===== src/rtl/tile_mort_buf.sv =====
// tile_mort_buf: receive buffer for a tile's mesh-FIFO delivery port.
//
// Every cycle with outen high delivers a request that cannot be stalled, so
// the buffer captures it unconditionally (if space exists) and hands entries
// in order to the memory/L2 port over a valid/ready handshake. mort_hold warns
// the FIFO early enough to gate outen before the buffer runs out of room.
//
// Optional feature macro: MORTBUF_MERGE_EN -- a non-expunge push whose address
// matches the youngest pending non-expunge entry is merged into that entry
// instead of allocating a new one.
//
// Ports:
//   clk, rst        clock, asynchronous active-high reset
//   outen           request valid from tile FIFO (unconditional push)
//   reqmort_data    528-bit line data
//   reqmortaddr     47-bit address {tileY, tileX, addr[36:0]}
//   reqmort_size    12-bit {shared, exclusive, phymsk[9:0]}
//   reqmort_expun   expunge request
//   mort_hold       free entries <= HOLD_LVL
//   mem_valid/ready head-entry handshake
//   mem_data/addr/size/expun  head entry fields
//   ovf_err         sticky: a push was dropped because the buffer was full
module tile_mort_buf #(
    parameter int DEPTH    = 4,
    parameter int HOLD_LVL = 2
) (
    input  logic         clk,
    input  logic         rst,
    input  logic         outen,
    input  logic [527:0] reqmort_data,
    input  logic [46:0]  reqmortaddr,
    input  logic [11:0]  reqmort_size,
    input  logic         reqmort_expun,
    output logic         mort_hold,
    output logic         mem_valid,
    input  logic         mem_ready,
    output logic [527:0] mem_data,
    output logic [46:0]  mem_addr,
    output logic [11:0]  mem_size,
    output logic         mem_expun,
    output logic         ovf_err
);
    localparam int AW = $clog2(DEPTH);
    localparam logic [AW:0] FULL = (AW+1)'(DEPTH);

    logic [527:0] ent_data  [DEPTH];
    logic [46:0]  ent_addr  [DEPTH];
    logic [11:0]  ent_size  [DEPTH];
    logic         ent_expun [DEPTH];

    logic [AW-1:0] wp, rp;
    logic [AW:0]   cnt, free;
    logic          pop, full, merge, alloc, drop;

    assign pop  = mem_valid && mem_ready;
    assign full = (cnt == FULL);
    assign free = FULL - cnt;

`ifdef MORTBUF_MERGE_EN
    logic [AW-1:0] young;
    assign young = wp - 1'b1;
    // The youngest entry is the head only when cnt==1; it must not absorb a
    // merge in the same cycle it leaves. A merge into a non-popping head does
    // update the presented fields -- that is the point of merging.
    assign merge = outen && !reqmort_expun && (cnt != '0) && !ent_expun[young] &&
                   (ent_addr[young] == reqmortaddr) &&
                   !(pop && (cnt == (AW+1)'(1)));
`else
    assign merge = 1'b0;
`endif

    // A full buffer can still take a push if the head leaves in the same cycle.
    assign alloc = outen && !merge && (!full || pop);
    assign drop  = outen && !merge && full && !pop;

    always_ff @(posedge clk or posedge rst) begin
        if (rst) begin
            wp      <= '0;
            rp      <= '0;
            cnt     <= '0;
            ovf_err <= 1'b0;
        end else begin
            if (alloc) wp <= wp + 1'b1;
            if (pop)   rp <= rp + 1'b1;
            case ({alloc, pop})
                2'b10:   cnt <= cnt + 1'b1;
                2'b01:   cnt <= cnt - 1'b1;
                default: cnt <= cnt;
            endcase
            if (drop) ovf_err <= 1'b1;
        end
    end

    // Entry storage carries no reset; validity is tracked solely by cnt.
    always_ff @(posedge clk) begin
        if (alloc) begin
            ent_data[wp]  <= reqmort_data;
            ent_addr[wp]  <= reqmortaddr;
            ent_size[wp]  <= reqmort_size;
            ent_expun[wp] <= reqmort_expun;
        end
`ifdef MORTBUF_MERGE_EN
        else if (merge) begin
            ent_data[young] <= reqmort_data;
            ent_size[young] <= {reqmort_size[11:10],
                                ent_size[young][9:0] | reqmort_size[9:0]};
        end
`endif
    end

    assign mem_valid = (cnt != '0);
    assign mort_hold = (int'(free) <= HOLD_LVL);
    assign mem_data  = ent_data[rp];
    assign mem_addr  = ent_addr[rp];
    assign mem_size  = ent_size[rp];
    assign mem_expun = ent_expun[rp];
endmodule


===== config.mk =====
export PLATFORM = asap7
export DESIGN_NAME = tile_mort_buf
export DESIGN_NICKNAME = d
export VERILOG_FILES = /design/src/rtl/tile_mort_buf.sv
export SDC_FILE = /design/constraint.sdc
export NUM_CORES = 1
export LEC_CHECK = 0
export ABC_CLOCK_PERIOD_IN_PS = 212
export BUFFER_PORTS_ARGS = -buffer_cell BUFx4_ASAP7_75t_R
export CELL_PAD_IN_SITES_DETAIL_PLACEMENT = 1
export CELL_PAD_IN_SITES_GLOBAL_PLACEMENT = 1
export CORE_MARGIN = 0.5
export CORE_UTILIZATION = 43
export CORNER = BC
export DETAILED_ROUTE_END_ITERATION = 10
export GPL_TIMING_DRIVEN = 1
export MAX_ROUTING_LAYER = M5
export PLACE_DENSITY_LB_ADDON = 0.1
export SETUP_SLACK_MARGIN = 10.0
export SLEW_MARGIN = 20
export SYNTH_ARGS = -nofsm -noshare
export SYNTH_HDL_FRONTEND = slang
export SYNTH_SLANG_ARGS = --single-unit

===== constraint.sdc =====
# times in ps, capacitances in fF
create_clock -name clk -period 212 [get_ports clk]
set_input_delay 10.6 -clock clk [delete_from_list [all_inputs] [get_ports clk]]
set_output_delay 10.6 -clock clk [all_outputs]
set_load 1 [all_outputs]

# --- Word-level counts from Yosys, hierarchy flattened ---
# Memory sizes are Yosys's and may differ from the RTL's.
# Cells that the tools add are included.
# Widths: inputs -> output; s select.
totals:
  inputBits: 592
  n_memories: 4
  ram_bits: 2352
  regBits: 8
  out_inout_bits: 591
op_classes:
  n_eq_ne: 3
  addsub: 5
  n_reduce_logical: 9
  n_mux: 3
  magnitude_cmp: 1
mem_list:
  columns: ["name", "words", "word_bits", "rd", "rd_ports_with_merged_regs", "write_ports", "line", "rtl"]
  rows:
  - ["ent_data", 4, 528, 1, 0, 1, "46", "logic [527:0] ent_data [DEPTH];"]
  - ["ent_addr", 4, 47, 1, 0, 1, "47", "logic [46:0] ent_addr [DEPTH];"]
  - ["ent_size", 4, 12, 1, 0, 1, "48", "logic [11:0] ent_size [DEPTH];"]
  - ["ent_expun", 4, 1, 1, 0, 1, "49", "logic ent_expun [DEPTH];"]
ops:
  columns: ["cell", "n"]
  rows:
  - ["$pmux 3 s2", 1]
  - ["$add 2x1->2 const B", 2]
  - ["$logic_and 1x1->1", 4]
  - ["$add 3x1->3 const B", 1]
  - ["$eq 3x3->1 const B", 1]
  - ["$le 3x2->1 const B", 1]
  - ["$reduce_bool 3->1", 1]
  - ["$sub 3x1->3 const B", 1]
  - ["$sub 3x3->3 const A", 1]
  - ["$eq 2x1->1 const B", 1]
  - ["$eq 2x2->1 const B", 1]
  - ["$logic_not 1->1", 2]
  - ["$mux 1", 2]
  - ["$reduce_bool 2->1", 1]
  - ["$logic_or 1x1->1", 1]

# --- Logic depth before layout (Yosys ltp) ---
# Gate-level depths: netlist of the first run.
depth:
  depth_word: 6
  mapped_depth: 9
  ltp_nobuf: 4

# --- Worst setup path before layout of the first run ---
# OpenSTA, ideal clock, no wires.
synth_path:
  path_type: "register -> register"
  start: "register cnt[1]"
  end: "memory ent_data[1][385]"
  path_buffers: 3
  slack_ps: 0.4
  required_ps: 197.0
  synth_period_minus_slack_ps: 211.6
  t_arrival_ps: 196.5
  path_stages_with_launch: 8
  path_cell_list: "DFFASRHQNx1 NAND2x1 OA21x2 AND3x1 BUFx3 BUFx4f BUFx2 AO21x2"
synth_via:
  elab_chain_len: 6
synth_lines:
  columns: ["item", "line", "rtl"]
  rows:
  - ["start, declared", "52", "logic [AW:0] cnt, free;"]
  - ["start signal, assigned", "86", "2'b10: cnt <= cnt + 1'b1;"]
  - ["start signal, assigned", "87", "2'b01: cnt <= cnt - 1'b1;"]
  - ["start signal, assigned", "88", "default: cnt <= cnt;"]
  - ["$eq 3x3->1 / $reduce_bool 3->1 (equally long branches)", "56, 111", null]
  - ["$logic_not 1->1 / $logic_and 1x1->1 (equally long branches)", "73, 55", null]
  - ["$logic_or 1x1->1 *", "73", "assign alloc = outen && !merge && (!full || pop);"]
  - ["$logic_and 1x1->1 *", "73", null]
  - ["$mux 1 *", "96", "if (alloc) begin"]
  - ["$mux 1 (implied by the code) *", "97", "ent_data[wp] <= reqmort_data;"]
  - ["end, declared", "46", null]
# Every way passes the cells marked *; elsewhere a longest branch is shown, timed or not.

# --- Worst setup path in the final report of the first run ---
layout_path:
  start: "register rp[1]"
  end: "output port mem_data[347]"
layout_via:
  elab_chain_len: 1
layout_lines:
  columns: ["item", "line", "rtl"]
  rows:
  - ["start, declared", "51", "logic [AW-1:0] wp, rp;"]
  - ["start signal, assigned", "84", "if (pop) rp <= rp + 1'b1;"]
  - ["$mem_v2 4x528", null, null]
  - ["end, declared", "37", "output logic [527:0] mem_data,"]
# Every way passes these cells.

==> run_results.csv, run 1 <==
group,metric,value,unit
status,status,"complete, but fails checks",
status,violations,"negative setup slack",
sta,finClkSkew,7.29,ps
clocking,tritoncts,"done",
worst_hold_path,min-delay-start,"reqmort_data[443]",
sta,final_hold_viol_count,0,
worst_hold_path,hold_depth,8,
final_layout,multi_input_area,726,um2
sta,setup_viol,1958,
critical_path,crit_type,"reg2out",
logic_synthesis,yosysWarnings,1,
sta,slew_violations,0,
logic_synthesis,syn_inst,11627,
global_routing,grt-ovfl-total,0,
detailed_routing,ant_nets,0,
logic_synthesis,synth_seq_cells,2360,
power,p_per_area,56000,nW/um2
final_layout,syn_to_final_growth,36.1,%
final_layout,fin_nets,17606,
die,num_io_pins,1183,
detailed_routing,drt_iter0_drc,2441,
sta,rsz0062_at_grt,"true",
clocking,cts.path.max_buffers,4,
die,die_w,60.4,um
place,post-place-cells,13248,
final_layout,fillers,25656,
clocking,ctsHtreeMaxLevel,4,
critical_path,crit_path_start_kind,"register",
detailed_routing,wl_m4,5.17,mm
critical_path,cp.arrival,324,ps
sta,tightest_slew,214,ps
logic_synthesis,syn-mean-instance-area,0.131,um2
logic_synthesis,synthesis.area,1520,um2
critical_path,cp-end-kind,"primary output",
sta,clock.fmax,2.99,GHz
logic_synthesis,synth.distinct_cells,27,
critical_path,crit_required,201,ps
critical_path,r2r_end,"ent_data[0][392]",
final_layout,drive_gt1_frac,0.452,
die,die-area,3650,um2
detailed_routing,top_layer,"M5",
final_layout,stdcell_count,17760,
critical_path,r2r-start,"wp[0]",
die,start_util,0.433,
clocking,path_clk_slew,17,ps
sta,min_period,335,ps
detailed_routing,vias,132234,
sta,setup_slack,-123,ps
worst_hold_path,hold_class,"in2reg",
clocking,worstSkewPairLatency,94,ps
sta,post-route-period-util,1.58,
detailed_routing,drc_errors,0,
logic_synthesis,synth_area_leader_cell,"DFFHQNx1",
global_routing,grt_max_degree,59,
die,rows,219,
clocking,clock-root-buffer,"BUFx16f",
logic_synthesis,ys.flop_type,"DFFHQNx1",
logic_synthesis,synth_common_cells,"AO21x1 (2888), DFFHQNx1 (2352), NOR2x1 (1767), BUFx2 (740), INVx1 (599)",
detailed_routing,drt-m2-wl,18.1,mm
detailed_routing,drtPass1Iterations,6,
place,dpl.hpwl,31.4,mm
place,detailedPlace.worstSlack,-20.1,ps
detailed_routing,routed_wirelength,52.0,mm
sta,maxSlewHeadroom,0.332,
logic_synthesis,synth_top_area_frac,0.452,
logic_synthesis,synth_area_leaders,"DFFHQNx1 (45%), AO21x1 (17%), NOR2x1 (10%)",
critical_path,rr_worst_depth,6,
critical_path,rrSetupSlack,-44,ps
clocking,cts_sinks,2360,
detailed_routing,viasPerCell,7.45,
place,gp_congestion,0.642,
final_layout,antennaDiodeCount,0,
clocking,cts_made_buffers,137,
die,fp.coreArea,3510,um2
detailed_routing,dr_wl_m3,26.4,mm
logic_synthesis,synthArstFlopShare,0.00339,
die,die_y,60.4,um
place,portBuffers,1182,
final_layout,seq_area,689,um2
power,leakage,1260,nW
global_routing,track_usage,0.195,
critical_path,path_max_fanout,32,
logic_synthesis,yosysMostFrequentCell,"AO21x1",
power,peakVddDrop,22200,uV
global_routing,grt_pass1_vias,118136,
global_routing,grt_pass1_wl,69.8,mm
logic_synthesis,yosysSeqAreaShare,0.454,
flow_run,maxCapViolCount,0,
detailed_routing,wl_per_cell,2.93,um
worst_hold_path,whs_endpoint,"ent_data[0][443]",
[registers in the layout, summed over array words and instances, names as in the netlist]
name       cells
wp             2
ent_data    2112
ent_expun      4
rp             2
cnt            3
ovf_err        1
ent_addr     188
ent_size      48
[final cells by class]
class | instances | share of cell area
well taps | 659 | 0.00930
inverters | 599 | 0.0127
tie cells | 8 | 0.000169
clock buffers | 200 | 0.0336
repair buffers | 6226 | 0.258
flip-flops and latches | 2360 | 0.333
clock inverters | 26 | 0.00149
multi-input cells | 7682 | 0.351
[critical path, stage by stage (launching register included)]
cell	delay (ps)
DFFASRHQNx1	49
BUFx3	19
BUFx6f	20
BUFx6f	23
BUFx12f	24
AO21x1	32
BUFx4	19
[metrics by stage]
step	power [mW]	setup TNS [ps]	utilization	cell area (um2)	hold WS, ps
floorplan	79.6	0	-	1520	7.87
global placement	95.1	-4029	0.476	1670	31.3
detailed placement	95.8	-6366	0.476	1670	31.5
CTS	113	-76068	0.554	1940	-88.8
global route	119	-96533	0.589	2070	-1.12
finish	116	-72217	0.589	2070	8.20
[power breakdown]
part / total [mW] / switching [mW] / leakage (nW) / internal, mW
sequential: 40.1 / 7.20 / 367 / 32.9
clock: 16.2 / 6.40 / 72.9 / 9.80
combinational: 59.4 / 27.5 / 823 / 31.9
total: 116 / 41.1 / 1260 / 74.6
[routing by layer]
metal  track usage  vias up
M7               -        -
M6               -        0
M5          0.0450        0
M4          0.0440     1359
M3           0.314     7808
M2           0.329    73597
M1               -    49470
[cells in the final DEF, fill, tap and decap left out, types with 8 or more instances in the layout]
cell            n
BUFx2        4259
AO21x1       2870
DFFHQNx1     2352
NOR2x1       1767
BUFx4        1184
INVx1         597
OA211x2       593
OR2x2         590
AOI21x1       589
OAI21x1       588
NAND2x1       585
BUFx6f        382
BUFx3         343
BUFx24        133
AO21x2         74
BUFx12f        45
BUFx4f         32
BUFx16f        21
BUFx12         18
INVx3          16
BUFx10          9
DFFASRHQNx1     8
TIEHIx1         8
[how the worst max path moves through the flow]
| stage | start | end | cells after the start |
|---|---|---|---|
| 6_report | rp[1] | mem_data[347] | 6 |
| 2_1_floorplan | cnt[1] | ent_addr[0][0] | 7 |
| 4_1_cts | rp[0] | mem_addr[5] | 7 |
| 3_5_place_dp | rp[1] | mem_data[211] | 5 |
| 5_1_grt | rp[1] | mem_data[347] | 6 |
| 3_3_place_gp | rp[1] | mem_data[203] | 5 |
[cells by family (layout without fill, tap and decap cells)]
kind of cell / Yosys count / in the layout / synth area share
compound gates: 4717 / 4717 / 0.306
simple gates: 2960 / 2960 / 0.171
flops: 2360 / 2360 / 0.454
buf+inv: 1584 / 7051 / 0.0691
xor+xnor: 5 / 5 / 0.000538
other cells: 1 / 8 / 0.0000288
[what timing repair did]
item,in CTS,in global routing
endpoints found under the setup margin,2523,2815
setup buffers,4,27
hold buffers,2698,1544
gates resized for setup,56,98
endpoints found under the hold margin,2368,1064
cloned,1,13
pin swaps,39,61
Note: power is estimated with default switching activity, not from simulation.
==> inputs of run 2 (changes only) <==
--- a/config.mk
+++ b/config.mk
@@ -5,6 +5,7 @@
 export SDC_FILE = /design/constraint.sdc
 export NUM_CORES = 1
 export LEC_CHECK = 0
+export ABC_AREA = 1
 export ABC_CLOCK_PERIOD_IN_PS = 212
 export BUFFER_PORTS_ARGS = -buffer_cell BUFx4_ASAP7_75t_R
 export CELL_PAD_IN_SITES_DETAIL_PLACEMENT = 1
@@ -16,6 +17,7 @@
 export GPL_TIMING_DRIVEN = 1
 export MAX_ROUTING_LAYER = M5
 export PLACE_DENSITY_LB_ADDON = 0.1
+export RECOVER_POWER = 50
 export SETUP_SLACK_MARGIN = 10.0
 export SLEW_MARGIN = 20
 export SYNTH_ARGS = -nofsm -noshare
==> run 2 against run 1 <==
Clock power barely moved. Total power fell by 1.1%. The flow still finishes with violations (negative setup slack). Core utilization rose by 1.2 points. Sequential power fell by 6.2%. First-iteration DRC count fell by 31%. Largest power group unchanged. Sequential share of layout area rose by 0.35 points. Critical path type unchanged.
==> run_results.csv, run 2 <==
group,metric,value,unit
place,gp_congestion,0.645,
power,leakage,1320,nW
sta,finClkSkew,6.11,ps
final_layout,syn_to_final_growth,39.4,%
critical_path,worstPathCellList,"BUFx3 > INVx5 > BUFx6f > BUFx12f > BUFx12f > BUFx12f > BUFx6f > AO21x1 > AO21x1 > NAND2x1 > BUFx4f",
logic_synthesis,synth_top_area_frac,0.467,
sta,slew_violations,0,
sta,tightest_slew,112,ps
global_routing,grt-ovfl-total,0,
logic_synthesis,synth_seq_cells,2360,
final_layout,stdcell_count,17135,
logic_synthesis,yosysMostFrequentCell,"NAND2x1",
clocking,tritoncts,"done",
die,start_util,0.431,
die,die-area,3530,um2
logic_synthesis,synthArstFlopShare,0.00339,
clocking,path_clk_slew,19,ps
critical_path,cp-end-kind,"primary output",
logic_synthesis,synth_common_cells,"NAND2x1 (2945), AO21x1 (2355), DFFHQNx1 (2352), OA21x2 (2352), BUFx2 (749)",
worst_hold_path,hold_depth,8,
critical_path,cp_common_cell,"BUFx12f",
final_layout,antennaDiodeCount,0,
detailed_routing,wl_per_cell,2.91,um
final_layout,final_cell_mix,"BUFx2 (4127), NAND2x1 (2911), AO21x1 (2355), OA21x2 (2352), DFFHQNx1 (2352)",
detailed_routing,drt_iter0_drc,1696,
power,p_per_area,56000,nW/um2
power,peakVddDrop,17300,uV
place,dpl.hpwl,29.2,mm
critical_path,rrSetupSlack,-60,ps
flow_run,maxCapViolCount,0,
power,internal_power,76.2,mW
critical_path,cp.arrival,329,ps
final_layout,fin_nets,16979,
clocking,ctsHtreeMaxLevel,4,
power,p_sw_frac,0.335,
final_layout,largest_register_ffs,2112,
die,die_w,59.4,um
critical_path,crit_path_top_delay_cell,"DFFASRHQNx1",
worst_hold_path,hold_class,"in2reg",
logic_synthesis,yosysSeqAreaShare,0.470,
power,combPwrFrac,0.529,
sta,final_hold_viol_count,0,
critical_path,rr_worst_depth,9,
sta,maxSlewHeadroom,0.648,
clocking,clock-root-buffer,"BUFx16f",
logic_synthesis,syn_inst,10966,
detailed_routing,drtPass1Iterations,4,
critical_path,path_max_fanout,7,
clocking,cts_sinks,2360,
detailed_routing,viasPerCell,7.44,
sta,clock.fmax,2.94,GHz
critical_path,r2r_end,"ent_data[3][498]",
critical_path,r2r-start,"cnt[1]",
sta,setup_viol,2910,
sta,post-route-period-util,1.60,
place,detailedPlace.worstSlack,-35.5,ps
critical_path,crit_type,"reg2out",
clocking,worstSkewPairLatency,95,ps
logic_synthesis,yosysWarnings,1,
logic_synthesis,synth.distinct_cells,21,
logic_synthesis,synthesis.area,1470,um2
critical_path,max_stage_delay,47,ps
clocking,cts_made_buffers,135,
critical_path,crit_path_start_kind,"register",
die,num_io_pins,1183,
logic_synthesis,synth_area_leaders,"DFFHQNx1 (47%), NAND2x1 (18%), OA21x2 (16%)",
power,clockPowerShare,0.142,
worst_hold_path,min-delay-start,"reqmort_data[285]",
status,status,"complete, but fails checks",
power,power,114,mW
sta,whs,5.80,ps
sta,min_period,340,ps
place,post-place-cells,12615,
die,rows,216,
final_layout,top_register,"ent_data",
global_routing,grt_pass1_wl,67.0,mm
logic_synthesis,ys.flop_type,"DFFHQNx1",
status,violations,"negative setup slack",
die,fp.coreArea,3400,um2
detailed_routing,routed_wirelength,49.8,mm
sta,setup_slack,-128,ps
worst_hold_path,whs_endpoint,"ent_data[0][285]",
die,die_y,59.4,um
final_layout,reg_top3,"ent_data: 2112 flops, ent_addr: 188 flops, ent_size: 48 flops",
global_routing,grt_pass1_vias,112981,
power,p_switching,38.3,mW
final_layout,drive_gt1_frac,0.536,
sta,fin_setup_tns,-138151,ps
logic_synthesis,synth_area_leader_cell,"DFFHQNx1",
critical_path,crit_required,201,ps
detailed_routing,vias,127409,
clocking,cts.path.max_buffers,4,
detailed_routing,ant_nets,0,
global_routing,track_usage,0.194,
power,pwr-share-seq,0.329,
sta,rsz0062_at_grt,"true",
final_layout,mostFrequentLayoutCell,"BUFx2",
global_routing,grt_max_degree,53,
detailed_routing,drc_errors,0,
logic_synthesis,syn-mean-instance-area,0.134,um2
place,portBuffers,1182,
## run 2: cell count changes after synthesis, sizes merged, moves of 72 or more
cell,delta
NAND2,+2360
OA21,+2350
NOR2,-1761
OA211,-593
INV,-590
OR2,-590
AO21,-589
AOI21,-586
OAI21,-586
BUF,-72
## run 2: cell families (layout without fill, tap and decap cells)
family | count (synthesis) | in the layout | share of synthesized area
compound gates | 4712 | 4712 | 0.304
simple gates | 2966 | 2966 | 0.177
flops | 2360 | 2360 | 0.470
buf+inv | 922 | 6434 | 0.0483
xor+xnor | 5 | 5 | 0.000547
other cells | 1 | 8 | 0.0000298
## run 2: how the worst max path moves through the flow
stage	from	endpoint	slack (ps)
global route	rp[1]	mem_data[77]	-142
floorplan	cnt[0]	ent_data[2][244]	-8
finish	rp[1]	mem_data[77]	-128
detailed placement	cnt[1]	ent_data[1][341]	-35
CTS	rp[1]	mem_data[47]	-134
global placement	cnt[1]	ent_data[1][333]	-38
## run 2: cell type report
cell class                      count  area (um2)
Clock buffer                      209        70.1
Clock inverter                     26        3.06
Fill cell                       24515        1360
Inverter                            9       0.598
Multi-Input combinational cell   7683         709
Sequential cell                  2360         689
Tap cell                          650        19.0
Tie cell                            8       0.350
Timing Repair Buffer             6189         554
Timing Repair inverter              1      0.0875
## run 2: routing by layer
metal  global-route usage  routed length (um)  up-vias
M2                  0.334               18100    71446
M6                      -                   0        0
M1                      -                   -    47623
M3                  0.301               25000     7196
M5                 0.0472                1830        0
M4                 0.0466                4860     1144
M7                      -                   0        -
## run 2: critical path, delay by kind of cell (launching register included)
kind	cells	cell delay, ps
AND/OR/NAND/NOR	1	12
buffers and inverters	8	120
AO/OA/AOI/OAI	2	33
flip-flops	1	47
## run 2: per-stage QoR
step	util	instance area (um2)
floorplan	-	1480
global placement	0.479	1630
detailed placement	0.479	1630
CTS	0.563	1920
global route	0.601	2050
finish	0.601	2050
## run 2: power by group through the flow
stage	combinational, mW	clock, mW	sequential, mW
2_1_floorplan	39.5	0	37.4
3_3_place_gp	53.4	0	37.8
3_5_place_dp	53.9	0	38.0
4_1_cts	57.5	16.3	37.4
5_1_grt	62.6	16.7	38.0
6_report	60.6	16.3	37.6
## run 2: repair_timing
item / 4_1_cts / 5_1_grt
setup buffers: 43 / 60
pin swaps: 107 / 147
gates cloned: 48 / 37
endpoints found under the hold margin: 2368 / 1051
hold buffers: 2589 / 1510
gates resized for setup: 318 / 260
endpoints found under the setup margin: 2913 / 2934
